File: src/rtl/mem_ctrl.sv
// Byte-serial memory controller: arbitrates instruction fetches, data loads and data
// stores onto a single 8-bit RAM port with registered address and write strobe.
module mem_ctrl (
    input  logic        clk,
    input  logic        rst,
    input  logic        instruction_read_flag,
    input  logic [31:0] instruction_read_address,
    output logic        instruction_flag,
    output logic [31:0] instruction,
    input  logic        data_read_flag,
    input  logic        data_write_flag,
    input  logic [31:0] data_address,
    input  logic [1:0]  data_len,
    input  logic [31:0] data_write_value,
    output logic        data_flag,
    output logic [31:0] data_value,
    input  logic [7:0]  mem_din,
    output logic [7:0]  mem_dout,
    output logic [31:0] mem_a,
    output logic        mem_wr
);
    typedef enum logic [1:0] {IDLE, READ, WRITE, DONE} state_t;

    state_t      state, state_next;
    logic [31:0] base, base_next;
    logic [2:0]  len, len_next;
    logic [2:0]  cnt, cnt_next;
    logic [31:0] wdata, wdata_next;
    logic [31:0] rdata, rdata_next;
    logic        fetch, fetch_next;
    logic        instruction_flag_next, data_flag_next, mem_wr_next;
    logic [31:0] instruction_next, data_value_next, mem_a_next;
    logic [7:0]  mem_dout_next;
    logic [1:0]  rd_idx, wr_idx;
    logic        fetch_abort;

    function automatic logic [2:0] byte_count(input logic [1:0] size);
        case (size)
            2'd0:    byte_count = 3'd1;
            2'd1:    byte_count = 3'd2;
            default: byte_count = 3'd4;
        endcase
    endfunction

    // cnt holds the number of the upcoming edge counted from acceptance; the byte
    // arriving on mem_din belongs to the address issued one edge earlier.
    assign rd_idx = cnt[1:0] - 2'd1;
    assign wr_idx = cnt[1:0];
    assign fetch_abort = fetch && (!instruction_read_flag || (instruction_read_address != base));

    always_ff @(posedge clk) begin
        if (rst) begin
            state            <= IDLE;
            base             <= '0;
            len              <= '0;
            cnt              <= '0;
            wdata            <= '0;
            rdata            <= '0;
            fetch            <= 1'b0;
            instruction_flag <= 1'b0;
            instruction      <= '0;
            data_flag        <= 1'b0;
            data_value       <= '0;
            mem_dout         <= '0;
            mem_a            <= '0;
            mem_wr           <= 1'b0;
        end else begin
            state            <= state_next;
            base             <= base_next;
            len              <= len_next;
            cnt              <= cnt_next;
            wdata            <= wdata_next;
            rdata            <= rdata_next;
            fetch            <= fetch_next;
            instruction_flag <= instruction_flag_next;
            instruction      <= instruction_next;
            data_flag        <= data_flag_next;
            data_value       <= data_value_next;
            mem_dout         <= mem_dout_next;
            mem_a            <= mem_a_next;
            mem_wr           <= mem_wr_next;
        end
    end

    always_comb begin
        state_next            = state;
        base_next             = base;
        len_next              = len;
        cnt_next              = cnt;
        wdata_next            = wdata;
        rdata_next            = rdata;
        fetch_next            = fetch;
        instruction_flag_next = 1'b0;
        instruction_next      = instruction;
        data_flag_next        = 1'b0;
        data_value_next       = data_value;
        mem_dout_next         = mem_dout;
        mem_a_next            = mem_a;
        mem_wr_next           = 1'b0;

        case (state)
            IDLE: begin
                if (data_write_flag) begin
                    base_next     = data_address;
                    len_next      = byte_count(data_len);
                    wdata_next    = data_write_value;
                    fetch_next    = 1'b0;
                    cnt_next      = 3'd1;
                    mem_a_next    = data_address;
                    mem_dout_next = data_write_value[7:0];
                    mem_wr_next   = 1'b1;
                    state_next    = WRITE;
                end else if (data_read_flag) begin
                    base_next  = data_address;
                    len_next   = byte_count(data_len);
                    fetch_next = 1'b0;
                    cnt_next   = 3'd1;
                    rdata_next = '0;
                    mem_a_next = data_address;
                    state_next = READ;
                end else if (instruction_read_flag) begin
                    base_next  = instruction_read_address;
                    len_next   = 3'd4;
                    fetch_next = 1'b1;
                    cnt_next   = 3'd1;
                    rdata_next = '0;
                    mem_a_next = instruction_read_address;
                    state_next = READ;
                end
            end

            READ: begin
                if (fetch_abort) begin
                    state_next = IDLE;
                end else begin
                    rdata_next[{rd_idx, 3'b000} +: 8] = mem_din;
                    if (cnt == len) begin
                        if (fetch) begin
                            instruction_flag_next = 1'b1;
                            instruction_next      = rdata_next;
                        end else begin
                            data_flag_next  = 1'b1;
                            data_value_next = rdata_next;
                        end
                        state_next = DONE;
                    end else begin
                        mem_a_next = base + {29'd0, cnt};
                        cnt_next   = cnt + 3'd1;
                    end
                end
            end

            WRITE: begin
                if (cnt == len) begin
                    data_flag_next = 1'b1;
                    state_next     = DONE;
                end else begin
                    mem_a_next    = base + {29'd0, cnt};
                    mem_dout_next = wdata[{wr_idx, 3'b000} +: 8];
                    mem_wr_next   = 1'b1;
                    cnt_next      = cnt + 3'd1;
                end
            end

            default: begin
                state_next = IDLE;
            end
        endcase
    end
endmodule

File: config.mk
export PLATFORM = ihp-sg13g2
export DESIGN_NAME = mem_ctrl
export DESIGN_NICKNAME = d
export VERILOG_FILES = /design/src/rtl/mem_ctrl.sv
export SDC_FILE = /design/constraint.sdc
export NUM_CORES = 1
export LEC_CHECK = 0
export ABC_AREA = 0
export CORE_MARGIN = 25
export CORE_UTILIZATION = 55
export CTS_CLUSTER_SIZE = 6
export DETAILED_ROUTE_END_ITERATION = 10
export DONT_BUFFER_PORTS = 1
export GPL_ROUTABILITY_DRIVEN = 1
export GPL_TIMING_DRIVEN = 0
export PLACE_DENSITY = 0.73
export SYNTH_ARGS = -nofsm -noshare
export SYNTH_HDL_FRONTEND = slang
export SYNTH_SLANG_ARGS = --single-unit
File: constraint.sdc
create_clock -name clk -period 4.4 [get_ports clk]
set_input_delay 0.22 -clock clk [delete_from_list [all_inputs] [get_ports clk]]
set_output_delay 0.22 -clock clk [all_outputs]
set_load 0.005 [all_outputs]
==> results of run 1 <==
==> worst max-delay path by stage <==
stage / endpoint / slack, ps
3_3_place_gp: instruction[20] / 2510
5_1_grt: mem_a[19] / 1850
3_5_place_dp: mem_a[19] / 2080
4_1_cts: mem_a[19] / 2070
2_1_floorplan: rdata[10] / 2900
6_report: mem_a[19] / 2030
==> through the flow <==
stage / util [%] / area, um2
global route: 66.5 / 25800
finish: 66.5 / 25800
global placement: 59.6 / 23200
floorplan: - / 23200
CTS: 66.3 / 25800
detailed placement: 61.0 / 23700
==> state kept, by name, summed over array words and instances (netlist names) <==
| name | count |
|---|---|
| len | 3 |
| cnt | 3 |
| mem_a | 32 |
| mem_dout | 8 |
| base | 32 |
| rdata | 32 |
| mem_wr | 1 |
| state | 2 |
| data_value | 32 |
| instruction | 32 |
| data_flag | 1 |
| instruction_flag | 1 |
| wdata | 32 |
| fetch | 1 |
==> area by class of cell <==
cell class | instances | area [um2] | share of cell area (%)
multi-input combinational | 923 | 9800 | 37.9
buffer | 110 | 1370 | 5.29
clock inverter | 1 | 10.9 | 0.0421
tie | 212 | 1540 | 5.95
timing repair buffer | 81 | 642 | 2.49
inverter | 14 | 76.2 | 0.295
sequential | 212 | 10400 | 40.2
clock buffer | 49 | 2030 | 7.84
==> cells in the final DEF, fill, tap and decap left out, types with 28 or more instances in the layout <==
master	instances
nand2_1	203
nor3_2	32
dfrbpq_1	212
nand2_2	32
nor2_1	139
mux2_1	65
buf_1	137
xnor2_1	56
o21ai_1	33
tiehi	212
nor3_1	67
buf_8	28
a21o_1	45
a21oi_2	34
a21oi_1	81
buf_16	44
==> layer usage <==
| metal | part of all wire [%] | global-route usage, % |
|---|---|---|
| Metal4 | 5.3 | 0.638 |
| Metal2 | 50 | 28.3 |
| Metal3 | 45 | 18.8 |
| Metal5 | 0.045 | 0 |
==> logic make-up after synthesis <==
family	count (synthesis)	synth area share, %
simple gates	565	22.8
compound gates	216	11.0
flops	212	48.0
buf+inv	124	6.67
xor+xnor	68	4.56
other cells	1	0.0336
mux	74	6.95
==> synth_stat cells (2+ instances only) <==
library cell  number
nor2_1           139
nand2b_1          16
nand2_2           32
a21o_1            45
buf_16             4
or2_1              3
dfrbpq_1         212
a221oi_1           6
or3_1              2
nand3_1           14
and2_1             6
nor2_2             3
nor3_1            67
xor2_1            12
nand2_1          203
and3_1             3
xnor2_1           56
nor4_1             7
nor3_2            32
buf_2             14
buf_1             62
nor4_2             3
buf_4             11
mux4_1             8
a21oi_2           34
nor2b_1            9
inv_1             14
mux2_1            65
buf_8             19
nand4_1           20
a21oi_1           81
nand3b_1           2
o21ai_1           33
a22oi_1           17
==> power breakdown <==
group	switching, uW	internal (uW)
Combinational	663	468
Clock	662	1470
Sequential	112	2920
==> what timing repair did <==
item / 4_1_cts / 5_1_grt
endpoints found under the hold margin: 1 / 5
hold buffers: 1 / 5
resized for setup: 0 / 0
==> metrics.yaml, run 1 <==
status:
  status: "complete, no violations"
min_path:
  holdPathEnd: "wdata[18]"
  whs_path_depth: 2
  hp-class: "input pin to flop"
  min_from: "data_write_value[18]"
routing:
  vias: 9952
  ant_nets: 0
  drc: 0
  vias_per_cell: 6.21
  dr_wl_metal4_um: 2950
  drtIter0Drc: 652
  routedWlPerCell_um: 34.6
  metal3WireLength_um: 25000
  first_pass_iters: 5
  drt_wl_total_um: 55400
  wirelength_metal2_um: 27400
die:
  rows: 52
  die-height_um: 248
  fp.dieW_um: 248
  ios: 218
  coreArea_mm2: 0.0389
  taps: 0
  start_util_pct: 55.6
  die_area_mm2: 0.0617
finish:
  diodes: 0
  final_cells: 1602
  layout-drive-gt1-share_pct: 12.8
  fillers: 1882
  syn_to_final_growth_pct: 19.5
  fin_nets: 1710
power_and_ir_drop:
  max-vdd-ir-drop_mv: 3.27
  p_total_uw: 6290
  power.density_mw_per_mm2: 244
  power_leakage_uw: 0.977
global_route:
  grt_max_degree: 9
  grt_overflow_total: 0
  grt_pass1_vias: 9886
  antenna_found_initial: 0
  grt_pass1_wl_um: 80100
  grt_use_total_pct: 11.7
sta:
  worst_pin_slew_ps: 442
  setup_slack_ps: 2030
  hold_viol: 0
  fmax_mhz: 422
  setup-tns-final_ps: 0
  setup_viol: 0
  relSlewSlack_pct: 82.4
  slew_violations: 0
  skew_ps: 13.2
  period_minus_slack_ps: 2370
  drv_fanout: 0
  hold_ws_ps: 26.5
  period_share_pct: 53.8
  rsz0062_at_grt: "false"
cts:
  numCtsBuffers: 45
  postCtsSetupRepairBufs: 0
  cts_tree: "done"
  root_buffer: "buf_8"
  clkSinkCount: 212
  clk_pin_slew_ps: 30
  clkLatencyLatePin_ps: 310
  clk_path_buf_depth: 3
  cts_max_level: 3
worst_setup_path:
  crit_arrival_ps: 2530
  rrSetupSlack_ps: 2030
  ff2ff_path_depth: 14
  cp_slowest_cell: "buf_1"
  reg2reg_to: "mem_a[19]"
  end_kind: "flop"
  r2r_start: "cnt[1]"
  critical-path-top-delay-family: "buffers and inverters"
  cp_max_fo: 8
  worst_setup_path_start_kind: "flop"
  crit_start: "cnt[1]"
  critical_path.cell_chain: "buf_2 -> buf_1 -> xnor2_1 -> and3_1 -> buf_4 -> buf_1 -> nor2_1 -> a221oi_1 -> buf_4 -> buf_1 -> buf_4 -> buf_1 -> nand2_1 -> a21oi_1"
  worst-path-buf-inv: 8
  critPathKind: "flop to flop"
  crit_top_cell: "buf_1"
  cpPeakStageDelay_ps: 230
  required_ps: 4560
  cp.depth: 14
yosys:
  ys_top_cells_by_area: "dfrbpq_1 48%, nand2_1 6.8%, mux2_1 5.5%"
  yosys_warnings: 1
  synth-seq-area-share_pct: 48.0
  syn_inst: 1260
  synth_area_per_cell_um2: 17.2
  yosysTopAreaCellShare_pct: 48.0
  synth_top_cell_by_area: "dfrbpq_1"
  synth_area_mm2: 0.0216
  yosysUniqueCellTypes: 40
  ys_seq_elements: 212
  synth-main-ff-cell: "dfrbpq_1"
place:
  numPortBuffers: 0
  post-place-ws_ps: 2080
  gp_congestion: 0.558
  dpl.hpwl_um: 44900
  place_inst: 1546
job:
  cap_violations: 0
No activity file was read; power rests on OpenSTA's default activity.
==> run 2, diff against run 1 <==
clock period = 2.2 ns   (was 4.4 ns; I/O delays follow)
==> run 2 against run 1 <==
  * Non-clock buffer count is 39 higher
  * Via count is 2.1% higher
  * Sequential cell count stayed put
==> metrics.yaml, run 2 (same netlist as run 1, synthesis figures left out) <==
power_and_ir_drop:
  max-vdd-ir-drop_mv: 6.32  # was 3.27 mV
  p_switching_uw: 2900  # was 1440 uW
  power.density_mw_per_mm2: 478  # was 244 mW/mm2
  p_seq_share_pct: 47.9  # was 48.2%
  combPwrFrac_pct: 18.4  # was 18.0%
  power_leakage_uw: 0.953  # was 0.977 uW
  switching_share_pct: 22.9  # was 22.8%
  intPower_uw: 9760  # was 4860 uW
  clock_power_share_pct: 33.6  # was 33.8%
die:
  taps: 0  # unchanged
  fp.dieW_um: 248  # unchanged
  ios: 218  # unchanged
  coreArea_mm2: 0.0389  # unchanged
  die-height_um: 248  # unchanged
  rows: 52  # unchanged
  die_area_mm2: 0.0617  # unchanged
  start_util_pct: 55.6  # unchanged
sta:
  worst_pin_slew_ps: 399  # was 442 ps
  hold_viol: 0  # unchanged
  relSlewSlack_pct: 84.1  # was 82.4%
  slew_violations: 0  # unchanged
  hold_ws_ps: 16.4  # was 26.5 ps
  setup_viol: 0  # unchanged
  drv_fanout: 0  # unchanged
  period_minus_slack_ps: 2130  # was 2370 ps
  fmax_mhz: 469  # was 422 MHz
  setup_slack_ps: 67.9  # was 2030 ps
  skew_ps: 13.0  # was 13.2 ps
  period_share_pct: 96.9  # was 53.8%
finish:
  diodes: 0  # unchanged
  final_cells: 1641  # was 1602
  fin_nets: 1749  # was 1710
  stdcell_area_mm2: 0.0265  # was 0.0258 mm2
  final_core_util_pct: 68.1  # was 66.5%
  fillers: 1830  # was 1882
  syn_to_final_growth_pct: 22.3  # was 19.5%
  multiInputGateArea_mm2: 0.00982  # was 0.00980 mm2
  layout_common_cells: "212 x dfrbpq_1, 212 x tiehi, 203 x nand2_1, 139 x nor2_1, 133 x buf_1"  # was 212 x dfrbpq_1, 212 x tiehi, 203 x nand2_1, 139 x nor2_1, 137 x buf_1
  layout-drive-gt1-share_pct: 13.4  # was 12.8%
  seq_area_mm2: 0.0104  # unchanged
global_route:
  grt_pass1_vias: 10062  # was 9886
  grt_pass1_wl_um: 81500  # was 80100 um
  grt_overflow_total: 0  # unchanged
  grt_max_degree: 9  # unchanged
  antenna_found_initial: 0  # unchanged
  grt_use_total_pct: 11.8  # was 11.7%
cts:
  clk_pin_slew_ps: 20  # was 30 ps
  clkSinkCount: 212  # unchanged
  numCtsBuffers: 45  # unchanged
  cts_tree: "done"  # unchanged
  cts_max_level: 3  # unchanged
  root_buffer: "buf_8"  # unchanged
  clkLatencyLatePin_ps: 310  # about the same
  clk_path_buf_depth: 3  # unchanged
job:
  cap_violations: 0  # unchanged
worst_setup_path:
  r2r_start: "base[19]"  # was cnt[1]
  crit_arrival_ps: 2310  # was 2530 ps
  reg2reg_to: "rdata[21]"  # was mem_a[19]
  rrSetupSlack_ps: 70  # was 2030 ps
  crit_start: "base[19]"  # was cnt[1]
  required_ps: 2380  # was 4560 ps
  end_kind: "flop"  # unchanged
  crit_path_end: "rdata[21]"  # was mem_a[19]
  cp_max_fo: 8  # unchanged
  critPathKind: "flop to flop"  # unchanged
  worst_setup_path_start_kind: "flop"  # unchanged
  ff2ff_path_depth: 13  # was 14
routing:
  first_pass_iters: 4  # was 5
  metal3WireLength_um: 25300  # was 25000 um
  drtIter0Drc: 695  # was 652
  wirelength_metal2_um: 28000  # was 27400 um
  vias_per_cell: 6.19  # was 6.21
  dr_wl_metal4_um: 2980  # was 2950 um
  drc: 0  # unchanged
  routedWlPerCell_um: 34.3  # was 34.6 um
  vias: 10160  # was 9952
  top_layer_used: "Metal5"  # unchanged
  drt_wl_total_um: 56200  # was 55400 um
  ant_nets: 0  # unchanged
min_path:
  hp-class: "input pin to flop"  # unchanged
  min_from: "rst"  # was data_write_value[18]
place:
  dpl.hpwl_um: 44900  # unchanged
  numPortBuffers: 0  # unchanged
  place_inst: 1546  # unchanged
  post-place-ws_ps: -118  # was 2080 ps
  dpl-instance-area_mm2: 0.0237  # unchanged
  gp_congestion: 0.558  # unchanged
status:
  status: "complete, no violations"  # unchanged
## run 2: final cells by class
class	count	area share, %
Buffer	110	5.16
Clock buffer	49	7.66
Clock inverter	1	0.0411
Inverter	14	0.288
Multi-Input combinational cell	923	37.1
Sequential cell	212	39.2
Tie cell	212	5.81
Timing Repair Buffer	120	4.69
## run 2: worst min path at each step
stage,slack [ps],cells after the start,endpoint
after global placement,220,2,wdata[27]
after CTS,6,3,mem_a[5]
after global routing,2,3,mem_a[5]
after detailed placement,220,2,wdata[18]
final,20,4,base[5]
after floorplan,220,2,wdata[0]
## run 2: stage by stage
stage / total power, uW / TNS, ps
2_1_floorplan: 7610 / 0
3_3_place_gp: 8170 / 0
3_5_place_dp: 8320 / -1280
4_1_cts: 12600 / 0
5_1_grt: 13100 / -25.6
6_report: 12700 / 0
## run 2: power groups by stage
stage,registers [uW],clock network [uW],logic (uW)
4_1_cts,6080,4270,2270
6_report,6070,4260,2330
3_3_place_gp,6110,0,2070
5_1_grt,6110,4430,2520
3_5_place_dp,6120,0,2200
2_1_floorplan,6010,0,1610
## run 2: worst max-delay path, stage by stage (launching register included)
cell	delay (ps)
dfrbpq_1	180
buf_4	110
xnor2_1	200
nand3_1	130
buf_4	110
nor3_2	170
and4_1	230
buf_8	90
o21ai_1	100
buf_8	130
buf_16	80
buf_1	200
nor3_2	150
a21o_1	100
## run 2: layer usage
metal / up-vias / GRT usage [%]
Metal1: 4996 / -
Metal2: 4800 / 28.8
Metal3: 362 / 18.9
Metal4: 2 / 0.631
Metal5: - / 0
## run 2: what timing repair did
action                     4_1_cts  5_1_grt
pin swaps                        2        4
setup buffers                    2        7
gates cloned                     0        0
setup endpoints to repair       30       69
hold buffers                    36        0
gates resized for setup          3        7
hold endpoints to repair        44        0
==> run 3, diff against run 2 <==
GPL_TIMING_DRIVEN = unset   (was 0)
clock period = 2 ns   (was 2.2 ns; I/O delays follow)
==> run 3 against run 2 <==
  * The flow now finishes with violations (hold timing, fanout limit)
  * Total power increased by 8.3%
  * Critical path type unchanged
  * Count of clock-buffer cells in the layout unchanged
  * Utilization rose by 0.36 points
  * Sequential power rose by 11%
  * Cell count fell by 0.61%
  * Largest power group unchanged
  * Wire length shrank 9.3%
  * Global-route usage decreased by 1.1 points
==> metrics.yaml, run 3 (same netlist as run 1, synthesis figures left out) <==
status:
  status: "finished, violations left"  # was complete, no violations
  violations: "hold timing, fanout limit"
job:
  cap_violations: 0  # unchanged
finish:
  diodes: 0  # unchanged
  final_core_util_pct: 68.4  # was 68.1%
  final_cells: 1631  # was 1641
  final_common_cell: "tiehi"
  layout_common_cells: "212 x tiehi, 211 x dfrbpq_1, 202 x nand2_1, 139 x nor2_1, 114 x dlygate4sd3_1"  # was 212 x dfrbpq_1, 212 x tiehi, 203 x nand2_1, 139 x nor2_1, 133 x buf_1
  layout-drive-gt1-share_pct: 11.6  # was 13.4%
  fillers: 1839  # was 1830
  syn_to_final_growth_pct: 23.0  # was 22.3%
  fin_nets: 1739  # was 1749
sta:
  slew_violations: 0  # unchanged
  hold_viol: 49  # was 0
  setup-tns-final_ps: 0  # unchanged
  setup_viol: 0  # unchanged
  relSlewSlack_pct: 72.8  # was 84.1%
  drv_fanout: 1  # was 0
  hold_ws_ps: -99.0  # was 16.4 ps
  period_minus_slack_ps: 1890  # was 2130 ps
  fmax_mhz: 530  # was 469 MHz
  worst_pin_slew_ps: 681  # was 399 ps
  rsz0062_at_grt: "true"
  skew_ps: 10.1  # was 13.0 ps
  period_share_pct: 94.3  # was 96.9%
power_and_ir_drop:
  p_total_uw: 13700  # was 12700 uW
  power.density_mw_per_mm2: 515  # was 478 mW/mm2
  max-vdd-ir-drop_mv: 13.4  # was 6.32 mV
  power_leakage_uw: 0.947  # was 0.953 uW
place:
  numPortBuffers: 0  # unchanged
  dpl.hpwl_um: 38100  # was 44900 um
  place_inst: 1459  # was 1546
  gp_congestion: 0.554  # was 0.558
die:
  rows: 52  # unchanged
  die-height_um: 248  # unchanged
  die_area_mm2: 0.0617  # unchanged
  ios: 218  # unchanged
  fp.dieW_um: 248  # unchanged
  taps: 0  # unchanged
  start_util_pct: 55.6  # unchanged
  coreArea_mm2: 0.0389  # unchanged
worst_setup_path:
  critPathKind: "flop to flop"  # unchanged
  crit_arrival_ps: 2060  # was 2310 ps
  critical-path-top-delay-family: "buffers and inverters"  # unchanged
  required_ps: 2180  # was 2380 ps
  cp_slowest_cell: "dlygate4sd3_1"  # was and4_1
  cpPeakStageDelay_ps: 420  # was 230 ps
  critical_path.cell_chain: "xnor2_1 -> and3_2 -> buf_1 -> and2_2 -> buf_2 -> nor2_1 -> nor3_1 -> dlygate4sd3_1"  # was buf_4 -> xnor2_1 -> nand3_1 -> buf_4 -> nor3_2 -> and4_1 -> buf_8 -> o21ai_1 -> buf_8 -> buf_16 -> buf_1 -> nor3_2 -> a21o_1
  cp_max_fo: 8  # unchanged
  worst_setup_path_start_kind: "flop"  # unchanged
  end_kind: "flop"  # unchanged
  worst-path-buf-inv: 3  # was 6
routing:
  dr_wl_metal4_um: 1650  # was 2980 um
  drtIter0Drc: 749  # was 695
  routedWlPerCell_um: 31.3  # was 34.3 um
  metal3WireLength_um: 21700  # was 25300 um
  ant_nets: 0  # unchanged
  vias: 9969  # was 10160
  vias_per_cell: 6.11  # was 6.19
  wirelength_metal2_um: 27700  # was 28000 um
  drt_wl_total_um: 51000  # was 56200 um
  drc: 0  # unchanged
  first_pass_iters: 6  # was 4
cts:
  clkLatencyLatePin_ps: 310  # about the same
  cts_tree: "done"  # unchanged
  root_buffer: "buf_8"  # unchanged
  cts_max_level: 3  # unchanged
  clk_path_buf_depth: 3  # unchanged
  numCtsBuffers: 45  # unchanged
  clk_pin_slew_ps: 20  # about the same
  clkSinkCount: 212  # unchanged
global_route:
  grt_pass1_vias: 10133  # was 10062
  grt_use_total_pct: 10.7  # was 11.8%
  antenna_found_initial: 0  # unchanged
  grt_pass1_wl_um: 75900  # was 81500 um
  grt_overflow_total: 0  # unchanged
  grt_max_degree: 165  # was 9
min_path:
  hp-class: "input pin to flop"  # unchanged
==> run 3: cell count changes in the layout (fill, tap and decap cells not counted), moves of 2 or more <==
cell	delta
dlygate4sd3_1	+78
buf_1	-54
buf_8	-16
buf_4	-8
buf_2	-6
buf_16	-4
nor4_1	+2
nor4_2	-2
==> run 3: metrics by stage <==
stage	cell area, um2	setup slack, ps
final	26600	114
after detailed placement	22600	49.7
after floorplan	23200	500
after CTS	26500	26.3
after global routing	26600	-23.2
after global placement	22600	84.8
==> run 3: repair_timing <==
action | in CTS | in global routing
endpoints found under the hold margin | 146 | 21
setup endpoints to repair | 0 | 117
hold buffers | 113 | 1
gates resized for setup | 0 | 6
setup buffers | 0 | 8
==> run 3: worst reg2reg max path: cells and delay by family, from the launching register on <==
kind,cells,stage delay [ps]
xor+xnor,1,140
buf+inv,3,730
flops,1,260
simple gates,4,630
==> run 3: layout make-up <==
cell class | count | area, um2 | area share, %
flip-flops and latches | 212 | 10400 | 39.0
multi-input cells | 923 | 9800 | 36.9
inverters | 14 | 76.2 | 0.286
clock buffers | 49 | 2030 | 7.62
clock inverters | 1 | 10.9 | 0.0409
tie cells | 212 | 1540 | 5.78
repair buffers | 220 | 2760 | 10.4
==> run 3: final timing paths <==
path	startpoint	to	slack [ps]	cells after the start
max	cnt[2]	data_value[29]	110	8
min	rst	instruction[15]	-100	1
max reg2reg	cnt[2]	data_value[29]	110	8
min reg2reg	rdata[28]	rdata[28]	310	1
==> run 3: routing by layer <==
layer | share of wire [%] | global-route usage (%)
Metal2 | 54 | 27.5
Metal3 | 43 | 16.4
Metal4 | 3.2 | 0.0912
Metal5 | 0.025 | 0
==> run 3: report_power, final <==
part | switching (uW) | internal (uW)
registers | 323 | 6430
clock network | 1450 | 3220
logic | 1240 | 1030
total | 3020 | 10700
